File: src/rtl/fir_stream_ctrl.sv
// Sequencing controller for the 32-tap FIR: issues one sample at a time, captures the
// result a fixed latency later, buffers results in a small FIFO, and zero-flushes on disable.
module fir_stream_ctrl #(
  parameter int DW      = 16,
  parameter int TAPS    = 32,
  parameter int FIR_LAT = 5,
  parameter int DEPTH   = 4
) (
  input  logic          clk,
  input  logic          reset,
  input  logic          enable,
  input  logic          bypass,
  input  logic [DW-1:0] s_data,
  input  logic          s_valid,
  output logic          s_ready,
  output logic [DW-1:0] fir_x,
  output logic          fir_x_valid,
  input  logic [DW-1:0] fir_y,
  input  logic          fir_y_valid,
  output logic [DW-1:0] m_data,
  output logic          m_valid,
  input  logic          m_ready,
  output logic          busy,
  output logic [7:0]    discard_cnt
);

  localparam int AW = $clog2(DEPTH);
  localparam int CW = $clog2(TAPS + FIR_LAT + 1);

  localparam logic [2:0] S_IDLE    = 3'd0;
  localparam logic [2:0] S_ISSUE   = 3'd1;
  localparam logic [2:0] S_WAIT    = 3'd2;
  localparam logic [2:0] S_CAPTURE = 3'd3;
  localparam logic [2:0] S_FLUSH   = 3'd4;
  localparam logic [2:0] S_DRAIN   = 3'd5;

  logic [2:0]    state_q, state_d;
  logic [CW-1:0] cnt_q, cnt_d;
  logic [DW-1:0] fir_x_q, fir_x_d;
  logic          fir_x_valid_q, fir_x_valid_d;
  logic          flush_pending_q, flush_pending_d;
  logic          enable_q, enable_d;
  logic [7:0]    discard_q, discard_d;
  logic [DW-1:0] mem_q [DEPTH];
  logic [DW-1:0] mem_d [DEPTH];
  logic [AW-1:0] wr_ptr_q, wr_ptr_d;
  logic [AW-1:0] rd_ptr_q, rd_ptr_d;
  logic [AW:0]   count_q, count_d;

  logic          fifo_full_s;
  logic          s_ready_s;
  logic          accept_s;
  logic          push_s;
  logic          pop_s;
  logic [DW-1:0] push_data_s;
  logic          enable_fall_s;

  assign fifo_full_s   = (count_q == (AW+1)'(DEPTH));
  assign s_ready_s     = ~reset & (state_q == S_IDLE) & enable & ~flush_pending_q & ~fifo_full_s;
  assign accept_s      = s_valid & s_ready_s;
  assign pop_s         = (count_q != '0) & m_ready;
  assign enable_fall_s = enable_q & ~enable;

  // Sequencer: issue, fixed-latency capture, and the flush/drain sequence.
  always_comb begin
    state_d         = state_q;
    cnt_d           = cnt_q;
    fir_x_d         = fir_x_q;
    fir_x_valid_d   = 1'b0;
    flush_pending_d = flush_pending_q | enable_fall_s;
    enable_d        = enable;
    discard_d       = discard_q;
    push_s          = 1'b0;
    push_data_s     = fir_y;
    case (state_q)
      S_IDLE: begin
        if (flush_pending_q) begin
          state_d         = S_FLUSH;
          flush_pending_d = enable_fall_s;
          cnt_d           = CW'(TAPS - 1);
          fir_x_d         = '0;
          fir_x_valid_d   = 1'b1;
        end else if (accept_s) begin
          if (bypass) begin
            push_s      = 1'b1;
            push_data_s = s_data;
          end else begin
            state_d       = S_ISSUE;
            fir_x_d       = s_data;
            fir_x_valid_d = 1'b1;
          end
        end else begin
          state_d = S_IDLE;
        end
      end
      S_ISSUE: begin
        if (FIR_LAT == 1) begin
          state_d = S_CAPTURE;
        end else begin
          state_d = S_WAIT;
          cnt_d   = CW'(FIR_LAT - 1);
        end
      end
      S_WAIT: begin
        cnt_d = cnt_q - CW'(1);
        if (cnt_q == CW'(1)) begin
          state_d = S_CAPTURE;
        end else begin
          state_d = S_WAIT;
        end
      end
      S_CAPTURE: begin
        state_d = S_IDLE;
        if (fir_y_valid) begin
          push_s      = 1'b1;
          push_data_s = fir_y;
        end else if (discard_q != 8'hFF) begin
          discard_d = discard_q + 8'd1;
        end else begin
          discard_d = discard_q;
        end
      end
      S_FLUSH: begin
        fir_x_d = '0;
        if (cnt_q == '0) begin
          state_d = S_DRAIN;
          cnt_d   = CW'(FIR_LAT - 1);
        end else begin
          cnt_d         = cnt_q - CW'(1);
          fir_x_valid_d = 1'b1;
        end
      end
      S_DRAIN: begin
        if (cnt_q == '0) begin
          state_d = S_IDLE;
        end else begin
          cnt_d = cnt_q - CW'(1);
        end
      end
      default: begin
        state_d = S_IDLE;
      end
    endcase
  end

  // Output FIFO bookkeeping; pointers wrap naturally since DEPTH is a power of two.
  always_comb begin
    mem_d    = mem_q;
    wr_ptr_d = wr_ptr_q;
    rd_ptr_d = rd_ptr_q;
    count_d  = count_q;
    if (push_s) begin
      mem_d[wr_ptr_q] = push_data_s;
      wr_ptr_d        = wr_ptr_q + AW'(1);
    end else begin
      wr_ptr_d = wr_ptr_q;
    end
    if (pop_s) begin
      rd_ptr_d = rd_ptr_q + AW'(1);
    end else begin
      rd_ptr_d = rd_ptr_q;
    end
    case ({push_s, pop_s})
      2'b10:   count_d = count_q + (AW+1)'(1);
      2'b01:   count_d = count_q - (AW+1)'(1);
      default: count_d = count_q;
    endcase
  end

  // State and datapath registers.
  always_ff @(posedge clk or posedge reset) begin
    if (reset) begin
      state_q         <= S_IDLE;
      cnt_q           <= '0;
      fir_x_q         <= '0;
      fir_x_valid_q   <= 1'b0;
      flush_pending_q <= 1'b0;
      enable_q        <= 1'b0;
      discard_q       <= 8'd0;
      wr_ptr_q        <= '0;
      rd_ptr_q        <= '0;
      count_q         <= '0;
      for (int i = 0; i < DEPTH; i++) mem_q[i] <= '0;
    end else begin
      state_q         <= state_d;
      cnt_q           <= cnt_d;
      fir_x_q         <= fir_x_d;
      fir_x_valid_q   <= fir_x_valid_d;
      flush_pending_q <= flush_pending_d;
      enable_q        <= enable_d;
      discard_q       <= discard_d;
      wr_ptr_q        <= wr_ptr_d;
      rd_ptr_q        <= rd_ptr_d;
      count_q         <= count_d;
      for (int i = 0; i < DEPTH; i++) mem_q[i] <= mem_d[i];
    end
  end

  assign s_ready     = s_ready_s;
  assign fir_x       = fir_x_q;
  assign fir_x_valid = fir_x_valid_q;
  assign m_data      = mem_q[rd_ptr_q];
  assign m_valid     = (count_q != '0);
  assign busy        = (state_q != S_IDLE);
  assign discard_cnt = discard_q;

endmodule

File: config.mk
export PLATFORM = asap7
export DESIGN_NAME = fir_stream_ctrl
export DESIGN_NICKNAME = d
export VERILOG_FILES = /design/src/rtl/fir_stream_ctrl.sv
export SDC_FILE = /design/constraint.sdc
export NUM_CORES = 1
export LEC_CHECK = 0
export ABC_CLOCK_PERIOD_IN_PS = 1383
export CAP_MARGIN = 10
export CORE_MARGIN = 3
export CORE_UTILIZATION = 40
export CORNER = BC
export CTS_BUF_LIST = BUFx4_ASAP7_75t_R
export CTS_CLUSTER_SIZE = 24
export DETAILED_ROUTE_END_ITERATION = 10
export DONT_BUFFER_PORTS = 1
export PLACE_DENSITY_LB_ADDON = 0.2
export SLEW_MARGIN = 20
export SYNTH_ARGS = -nofsm -noshare
export SYNTH_HDL_FRONTEND = slang
export SYNTH_SLANG_ARGS = --single-unit
File: constraint.sdc
# times in ps, capacitances in fF
create_clock -name clk -period 1383 [get_ports clk]
set_input_delay 276.6 -clock clk [delete_from_list [all_inputs] [get_ports clk]]
set_output_delay 276.6 -clock clk [all_outputs]
set_load 5 [all_outputs]
* After elaboration in Yosys (flattened, before gate mapping)
Index checks and enable logic that the tools add are counted.
Word-level totals: logic and storage cells 105, output and inout port bits 44, register bits after elaboration 107, input bits 39
Operators by class: bitwise operators 15, order comparisons 3, muxes and demuxes 38, add/sub/neg operators 6, equal/unequal tests 17, reduce and logical (&&, ||, !) cells 12
Operators with widths (count):
- 16-bit two-way mux | 10
- 64-bit bitwise mux | 1
- 16-bit binary-select mux with 2-bit select | 1
- 16-bit demux with 2-bit select | 1
- 16-bit case mux with 2 select lines | 1
- 6-bit case mux with 5 select lines | 1
- 6-bit two-way mux | 3
- 3-bit two-way mux | 5
- 3-bit case mux with 5 select lines | 1
- 3-bit AND reduction | 4
- 1-bit two-way mux | 11
- 3-bit == test (second input constant) | 3
- 8-bit by 1-bit adder with 8-bit output (second input constant) | 1
- 2-bit inequality test (second input constant) | 4
- 8-bit inequality test (second input constant) | 1
- 1-bit AND | 7
- 3-bit by 2-bit == test with 1-bit output (second input constant) | 2
- 6-bit by 1-bit == test with 1-bit output (second input constant) | 1
- 3-bit >= comparator (second input constant) | 2
- 6-bit logical NOT | 1
- 3-bit inequality test (second input constant) | 2
- 2-bit NOT with 3-bit output | 2
- 3-bit case mux with 2 select lines | 1
- 3-bit nonzero test | 2
- other kinds (16) | 23

* Longest topological paths before layout
Gate-level depths: netlist (run 1).
depth in word-level cells 11, mapped depth 9, mapped depth without buffers 5

* Least setup slack after synthesis (run 1)
OpenSTA, ideal clock, no wires.
path type input -> output, start in reset, end out s_ready, slack 509.1 ps, cell stages on the path 3, data required time 1106.4 ps, buffers on the path 0, arrival time 597.3 ps, cell sequence INVx1 -> NAND3x1 -> NOR2x1
On the way: longest elaborated chain between the ends 5
RTL lines:
- start, declared | line 10 | input logic reset,
- 1-bit NOT | line 59 | assign s_ready_s = ~reset & (state_q == S_IDLE) & enable & ~flush_pending_q & ~fifo_full_s;
- 1-bit AND (4 in a row) | line 59
- end, declared | line 15 | output logic s_ready,
No other way between the ends.

* Worst setup path after layout (run 1)
Same ends and word-level chain as after synthesis.

==> run_results.csv, run 1 <==
group,metric,value,unit
critical_path,endpoint_kind,"output pin",
floorplan,fp.dieW,20.9,um
drt,avgRoutedWirePerCell,2.55,um
job,drv_cap,0,
clock_network,cts_resized,0,
place,placed_cells,782,
sta,hold_violations,0,
cells_and_area,area_growth,7.35,%
drt,first_iter_violations,123,
outcome,outcome,"completed",
clock_network,root_buffer,"BUFx4",
synthesis,ys.flop_type,"DFFASRHQNx1",
sta,finalCriticalPeriod,678,ps
sta,final.period_utilization,49.0,%
pwr,leakage,0.0511,uW
clock_network,clk_pin_slew,24,ps
floorplan,coreArea,216,um2
pwr,pwr_density_cell,2850,nW/um2
floorplan,ios,83,
clock_network,post-cts-setup-buffers,0,
drt,drc_errors,0,
drt,dr.pass1.iters,4,
cells_and_area,nets,725,
place,hpwl,1440,um
synthesis,avgSynthCellArea,0.146,um2
synthesis,synth-seq-area-share,46.0,%
global_routing,grt_pass1_vias,5370,
clock_network,clk_latency,51,ps
global_routing,grt_max_degree,76,
clock_network,cts_max_path_buffers,2,
sta,final_max_slew_viol_count,0,
synthesis,synth-seq-cells,107,
global_routing,track_usage,5.62,%
clock_network,ctsHoldBuffers,0,
critical_path,critPathKind,"in2out",
worst_hold_path,hold_end,"flush_pending_q",
floorplan,die_area,435,um2
pwr,ir_drop,0.00123,V
critical_path,critPathMaxFanout,41,
sta,slew_headroom,41.4,%
sta,skew,4.34,ps
clock_network,h-tree-depth,3,
sta,fmax,1.47,GHz
critical_path,reg2reg_from,"state_q[0]",
floorplan,chipHeight,20.9,um
sta,worstMarginPinSlew,187,ps
critical_path,r2r_end,"mem_q[42]",
clock_network,cts_sinks,107,
synthesis,syn_inst,606,
global_routing,grt_pass1_wl,3100,um
place,place_congestion,0.545,
synthesis,netlist_area,88.3,um2
worst_hold_path,min-delay-start,"enable_q",
critical_path,critPathLaunch,"reset",
critical_path,r2r_setup_slack,975,ps
critical_path,cp.arrival,402,ps
cells_and_area,instances_no_fill,799,
worst_hold_path,hold_path_depth,1,
global_routing,grt.overflow.total,0,
sta,setup_violations,0,
cells_and_area,n_antenna_cell,0,
place,port_buffers,0,
worst_hold_path,worstHoldPathType,"reg2reg",
critical_path,required,1106,ps
floorplan,rows,54,
synthesis,async_reset_ff_share,100,%
drt,num_vias,5913,
cells_and_area,drive_gt1_share,20.5,%
floorplan,start_util,40.9,%
drt,final_antenna_net_count,0,
synthesis,yosys_warnings,1,
drt,routed_wl,2040,um
cells_and_area,num-fill-cells,1064,
sta,final.setup.tns,0,ps
critical_path,worstRegToRegCells,6,
drt,vias_per_cell,7.40,
synthesis,synth.distinct_cells,33,
sta,rsz0062_at_grt,"false",
clock_network,cts_buffers,9,
clock_network,cts_tree,"done",
critical_path,cp-start-kind,"input pin",
layout by cell type, fill, tap and decap left out, types with 8 or more instances in the layout:
cell type	count
DFFASRHQNx1	107
AND2x2	9
XNOR2x2	8
OA211x2	18
NAND2x1	27
BUFx4	10
INVx1	73
AOI21x1	119
TIEHIx1	107
NOR2x1	22
AND3x1	21
AO21x1	38
OA21x2	73
layout make-up:
cell class	count	area, um2	area share (%)
clock buffers	10	1.02	1.08
well taps	108	3.15	3.32
multi-input cells	383	40.6	42.8
flip-flops and latches	107	40.6	42.8
clock inverters	6	1.02	1.08
inverters	74	3.25	3.43
tie cells	107	4.68	4.94
repair buffers	4	0.467	0.492
Yosys cell counts, types with 9 or more instances:
| cell | count | area, um2 |
|---|---|---|
| DFFASRHQNx1 | 107 | 40.6 |
| NOR2x1 | 22 | 1.92 |
| AND3x1 | 21 | 1.84 |
| OA211x2 | 18 | 2.10 |
| INVx1 | 74 | 3.24 |
| NAND2x1 | 27 | 2.36 |
| OA21x2 | 73 | 7.45 |
| AND2x2 | 9 | 0.787 |
| BUFx2 | 24 | 1.75 |
| AOI21x1 | 119 | 13.9 |
| AO21x1 | 38 | 3.32 |
stage by stage:
step,utilization (%),worst slack [ps],total power (uW),area (um2),hold WS (ps)
6_report,43.9,705,270,94.7,32.1
5_1_grt,43.9,698,281,94.7,33.9
4_1_cts,43.8,706,273,94.5,33.0
3_5_place_dp,42.9,706,211,92.5,35.2
3_3_place_gp,42.9,708,210,92.5,34.7
2_1_floorplan,-,509,202,92.9,33.9
how the worst max path moves through the flow:
stage	to	slack, ps	cells after the start
floorplan	s_ready	509	3
global placement	s_ready	708	3
detailed placement	s_ready	706	3
CTS	s_ready	706	3
global route	s_ready	698	3
finish	s_ready	705	3
worst max-delay path: stages:
cell	delay, ps
INVx2	37
NAND3x1	38
NOR2x1	32
where the power goes:
part	switching [uW]	total [uW]	internal [uW]	leakage [uW]
combinational	63.8	103	39.6	0.0367
clock	42.4	63.4	21.0	0.00122
sequential	6.58	103	96.3	0.0132
layer usage:
| layer | part of all wire [%] | wire length (um) | GRT usage, % | up-vias |
|---|---|---|---|---|
| M7 | 0 | 0 | 0 | - |
| M6 | 0 | 0 | 0 | 0 |
| M5 | 3.9 | 79 | 1.84 | 0 |
| M4 | 17 | 342 | 3.96 | 65 |
| M3 | 44 | 889 | 9.77 | 378 |
| M2 | 36 | 724 | 12.2 | 3363 |
| M1 | - | - | - | 2107 |
registers in the layout, summed over array words and instances (netlist names):
register / count
flush_pending_q: 1
discard_cnt: 8
enable_q: 1
mem_q: 64
fir_x: 16
fir_x_valid: 1
count_q: 3
cnt_q: 6
rd_ptr_q: 2
state_q: 3
wr_ptr_q: 2
cells by family (layout without fill, tap and decap cells):
family / Yosys count / after routing / synth area share [%]
other: 1 / 107 / 0.0496
AND/OR/NAND/NOR: 111 / 111 / 11.7
flip-flops: 107 / 107 / 46.0
buffers and inverters: 115 / 94 / 8.00
XOR/XNOR: 10 / 10 / 1.82
AO/OA/AOI/OAI: 262 / 262 / 32.5
Note: power is estimated with default switching activity, not from simulation.
==> run 2, diff against run 1 <==
Settings changed: ABC_CLOCK_PERIOD_IN_PS 1383 to 564.
Clock period 1383 ps to 564 ps, I/O delays scaled along.
==> run_results.csv, run 2 (synthesis gave the netlist of run 1 again) <==
group,metric,value,unit
global_routing,grt.overflow.total,0,
sta,hold_slack,32.4,ps
drt,routed_wl,2030,um
drt,avgRoutedWirePerCell,2.54,um
floorplan,coreArea,216,um2
global_routing,grt_pass1_vias,5287,
floorplan,die_area,435,um2
clock_network,root_buffer,"BUFx4",
clock_network,clk_latency,51,ps
critical_path,cp-start-kind,"flip-flop",
drt,dr.pass1.iters,4,
sta,skew,4.74,ps
sta,finalCriticalPeriod,403,ps
drt,vias_per_cell,7.37,
clock_network,cts_tree,"done",
place,placed_area,92.5,um2
critical_path,critPathLaunch,"rd_ptr_q[0]",
cells_and_area,instances_no_fill,797,
pwr,ir_drop,0.00204,V
clock_network,cts_resized,0,
pwr,leakage,0.0508,uW
sta,slew_headroom,46.1,%
sta,fin_ws,161,ps
sta,fmax,2.48,GHz
job,drv_cap,0,
pwr,pwr_density_cell,6810,nW/um2
sta,hold_violations,0,
critical_path,cp.arrival,290,ps
cells_and_area,nets,725,
global_routing,grt_pass1_wl,3080,um
critical_path,critPathMaxFanout,18,
sta,worstMarginPinSlew,172,ps
place,place_congestion,0.556,
cells_and_area,num-fill-cells,1087,
clock_network,cts_max_path_buffers,2,
clock_network,h-tree-depth,3,
critical_path,required,451,ps
cells_and_area,fin_area,94.0,um2
cells_and_area,layout_commonest_cell,"AOI21x1",
critical_path,endpoint_kind,"output pin",
clock_network,post-cts-setup-buffers,0,
critical_path,reg2reg_from,"state_q[0]",
drt,first_iter_violations,124,
cells_and_area,n_antenna_cell,0,
worst_hold_path,worstHoldPathType,"reg2reg",
sta,rsz0062_at_grt,"false",
outcome,outcome,"completed",
worst_hold_path,min-delay-start,"enable_q",
place,hpwl,1510,um
cells_and_area,drive_gt1_share,20.3,%
sta,final.period_utilization,71.4,%
floorplan,rows,54,
critical_path,r2r_setup_slack,202,ps
critical_path,critPathKind,"reg2out",
cells_and_area,largest_reg_flops,64,
place,post-place-ws,141,ps
clock_network,clk_pin_slew,22,ps
sta,setup_violations,0,
global_routing,track_usage,5.61,%
cells_and_area,regMostFlops,"mem_q",
place,placed_cells,782,
floorplan,ios,83,
place,port_buffers,0,
global_routing,grt_max_degree,75,
cells_and_area,area_growth,6.49,%
clock_network,cts_buffers,9,
drt,final_antenna_net_count,0,
cells_and_area,final_cell_mix,"119 x AOI21x1, 107 x DFFASRHQNx1, 107 x TIEHIx1",
floorplan,chipHeight,20.9,um
clock_network,cts_sinks,107,
drt,drc_errors,0,
sta,final_max_slew_viol_count,0,
drt,num_vias,5870,
floorplan,fp.dieW,20.9,um
sta,final.setup.tns,0,ps
clock_network,ctsHoldBuffers,0,
floorplan,start_util,40.9,%
[run 2: changes by cell type in the layout (fill, tap and decap cells not counted)]
cell / previous run / this run
CKINVDCx6p67: 2 / 0
INVx2: 2 / 4
INVx3: 1 / 0
INVx5: 1 / 0
[run 2: final timing paths]
check                             endpoint  depth (start not counted)
hold / removal             flush_pending_q                          1
hold reg to reg            flush_pending_q                          1
min in group asynchronous         fir_x[6]                          1
setup / recovery                m_data[12]                          3
max in group asynchronous        mem_q[55]                          2
setup reg to reg                 mem_q[56]                          6
[run 2: final cells by class]
type	count	area (um2)	area share, %
clock inverter	4	0.262	0.279
inverter	74	3.25	3.46
tie	107	4.68	4.98
sequential	107	40.6	43.2
timing repair buffer	4	0.467	0.496
clock buffer	10	1.02	1.09
multi-input combinational	383	40.6	43.2
tap	108	3.15	3.35
[run 2: stage by stage]
stage | total power [uW] | util (%)
3_5_place_dp | 516 | 42.9
3_3_place_gp | 514 | 42.9
2_1_floorplan | 495 | -
5_1_grt | 666 | 43.6
4_1_cts | 647 | 43.5
6_report | 640 | 43.6
[run 2: metal layers]
metal  global-route usage (%)  routed length (um)  vias to the layer above
M1                          -                   -                     2105
M2                       11.9                 734                     3348
M3                       9.85                 870                      362
M4                       4.30                 346                       55
M5                       1.69                  75                        0
M6                          0                   0                        0
M7                          0                   0                        -
[run 2: worst max-delay path: stages, from the launching register on]
cell and delay (ps):
DFFASRHQNx1 87, INVx1 62, OA211x2 52, AO21x1 29
[run 2: where the power goes]
group          leakage [uW]  internal [uW]  switching, uW
registers            0.0132            236           16.0
clock network      0.000924           45.5           91.1
logic                0.0367           96.9            154
==> run 3, diff against run 2 <==
Settings changed: ABC_AREA set to 1, ABC_CLOCK_PERIOD_IN_PS 564 to 340.
Clock period 564 ps to 340 ps, I/O delays scaled along.
==> run_results.csv, run 3 <==
group,metric,value,unit
place,place_congestion,0.546,
critical_path,critPathKind,"reg2reg",
clock_network,cts_buffers,9,
cells_and_area,area_growth,7.94,%
pwr,pwr_density_cell,15000,nW/um2
drt,avgRoutedWirePerCell,2.47,um
clock_network,h-tree-depth,3,
synthesis,syn_inst,608,
pwr,leakage,0.0483,uW
pwr,ir_drop,0.00313,V
sta,skew,4.10,ps
drt,num_vias,5745,
clock_network,clk_latency,50,ps
floorplan,die_area,431,um2
job,drv_cap,0,
global_routing,grt_pass1_vias,5387,
cells_and_area,regMostFlops,"mem_q",
synthesis,avgSynthCellArea,0.143,um2
clock_network,cts_resized,0,
sta,finalCriticalPeriod,310,ps
cells_and_area,final_cell_mix,"175 x AO21x1, 107 x DFFASRHQNx1, 107 x TIEHIx1",
drt,vias_per_cell,7.09,
synthesis,ys.flop_type,"DFFASRHQNx1",
cells_and_area,layout_commonest_cell,"AO21x1",
outcome,outcome,"completed",
synthesis,synth-seq-cells,107,
synthesis,ys_top_cells_by_count,"175 x AO21x1, 107 x DFFASRHQNx1, 87 x OAI21x1, 53 x INVx1, 52 x NAND2x1",
critical_path,cp-start-kind,"flip-flop",
synthesis,netlist_top_cells_area,"DFFASRHQNx1 46%, AO21x1 18%, OAI21x1 12%, NAND2x1 5.2%, NOR2x1 3.0%",
floorplan,rows,53,
synthesis,synth_top_area_share,46.5,%
global_routing,track_usage,5.53,%
cells_and_area,n_antenna_cell,0,
sta,setup_violations,0,
drt,dr.pass1.iters,4,
floorplan,fp.dieW,20.8,um
clock_network,cts_max_path_buffers,2,
global_routing,grt_pass1_wl,3030,um
synthesis,yosys_warnings,1,
sta,final_max_slew_viol_count,0,
drt,drc_errors,0,
critical_path,endpoint_kind,"flip-flop",
floorplan,coreArea,211,um2
sta,worstMarginPinSlew,224,ps
drt,routed_wl,2000,um
sta,rsz0062_at_grt,"false",
sta,fmax,3.22,GHz
sta,fin_ws,29.9,ps
clock_network,cts_tree,"done",
sta,final.setup.tns,0,ps
global_routing,grt_max_degree,108,
drt,final_antenna_net_count,0,
clock_network,cts_sinks,107,
global_routing,grt.overflow.total,0,
cells_and_area,largest_reg_flops,64,
floorplan,chipHeight,20.8,um
cells_and_area,nets,738,
sta,final.period_utilization,91.2,%
critical_path,required,384,ps
clock_network,root_buffer,"BUFx4",
critical_path,cp.arrival,354,ps
floorplan,ios,83,
worst_hold_path,worstHoldPathType,"in2reg",
critical_path,r2r_setup_slack,30,ps
synthesis,synth.largest_area_cell,"DFFASRHQNx1",
place,port_buffers,0,
synthesis,netlist_area,87.2,um2
cells_and_area,drive_gt1_share,9.66,%
synthesis,post-synth-top-count-cell,"AO21x1",
synthesis,async_reset_ff_share,100,%
place,hpwl,1470,um
clock_network,clk_pin_slew,22,ps
floorplan,start_util,41.4,%
critical_path,critPathMaxFanout,34,
drt,first_iter_violations,179,
synthesis,synth-seq-area-share,46.5,%
sta,slew_headroom,30.0,%
place,post-place-ws,40.8,ps
synthesis,synth.distinct_cells,27,
sta,hold_violations,0,
-- run 3: final timing paths --
kind	from	end	cells past startpoint
max in group asynchronous	reset	mem_q[16]	2
max reg2reg	state_q[2]	mem_q[29]	7
max	state_q[2]	mem_q[29]	7
min reg2reg	discard_cnt[7]	discard_cnt[7]	1
min in group asynchronous	reset	discard_cnt[7]	2
min	enable	enable_q	1
-- run 3: repair_timing --
| action | in CTS | in global routing |
|---|---|---|
| endpoints found under the hold margin | 0 | 1 |
| hold buffers | 0 | 1 |
| setup buffers | 0 | 0 |
-- run 3: cells by family after synthesis --
group           count (synthesis)  synth area share [%]
buf+inv                        91                  6.43
compound gates                277                  31.1
simple gates                  116                  13.0
xor+xnor                       16                  2.94
flops                         107                  46.5
other cells                     1                0.0501
-- run 3: report_power, final --
| part | internal, uW | switching (uW) | total (uW) |
|---|---|---|---|
| sequential | 451 | 39.4 | 490 |
| clock | 71.8 | 158 | 230 |
| combinational | 270 | 423 | 693 |
| total | 793 | 621 | 1410 |
-- run 3: per-stage QoR --
stage               instances  cell area, um2  utilization, %  hold slack (ps)  total power, uW
floorplan                 714            91.9               -             35.9             1140
global placement          793            92.7            44.0             37.0             1200
detailed placement        793            92.7            44.0             37.8             1200
CTS                       809            94.1            44.6             1.58             1430
global route              810            94.2            44.6             10.6             1470
finish                    810            94.2            44.6             14.4             1410
-- run 3: routing by layer --
layer  GRT usage (%)  wire length, um  vias to the layer above
M5              2.67              136                        4
M2              10.7              652                     3216
M3              10.8              960                      323
M1                 -                -                     2111
M7                 0                0                        -
M4              3.01              251                       91
M6                 0                0                        0
-- run 3: worst max-delay path, stage by stage, from the launching register on --
cell         delay [ps]
DFFASRHQNx1          65
INVx1                27
NOR2x1               15
AND3x1               18
AOI21x1              36
NOR2x2               55
NAND2x2              60
OAI21x1              12
-- run 3: layout make-up --
type	instances	area, um2
tap	106	3.09
tie	107	4.68
multi-input combinational	409	41.0
clock inverter	7	0.437
inverter	55	2.48
fill	1054	117
clock buffer	9	0.919
sequential	107	40.6
timing repair buffer	10	0.977
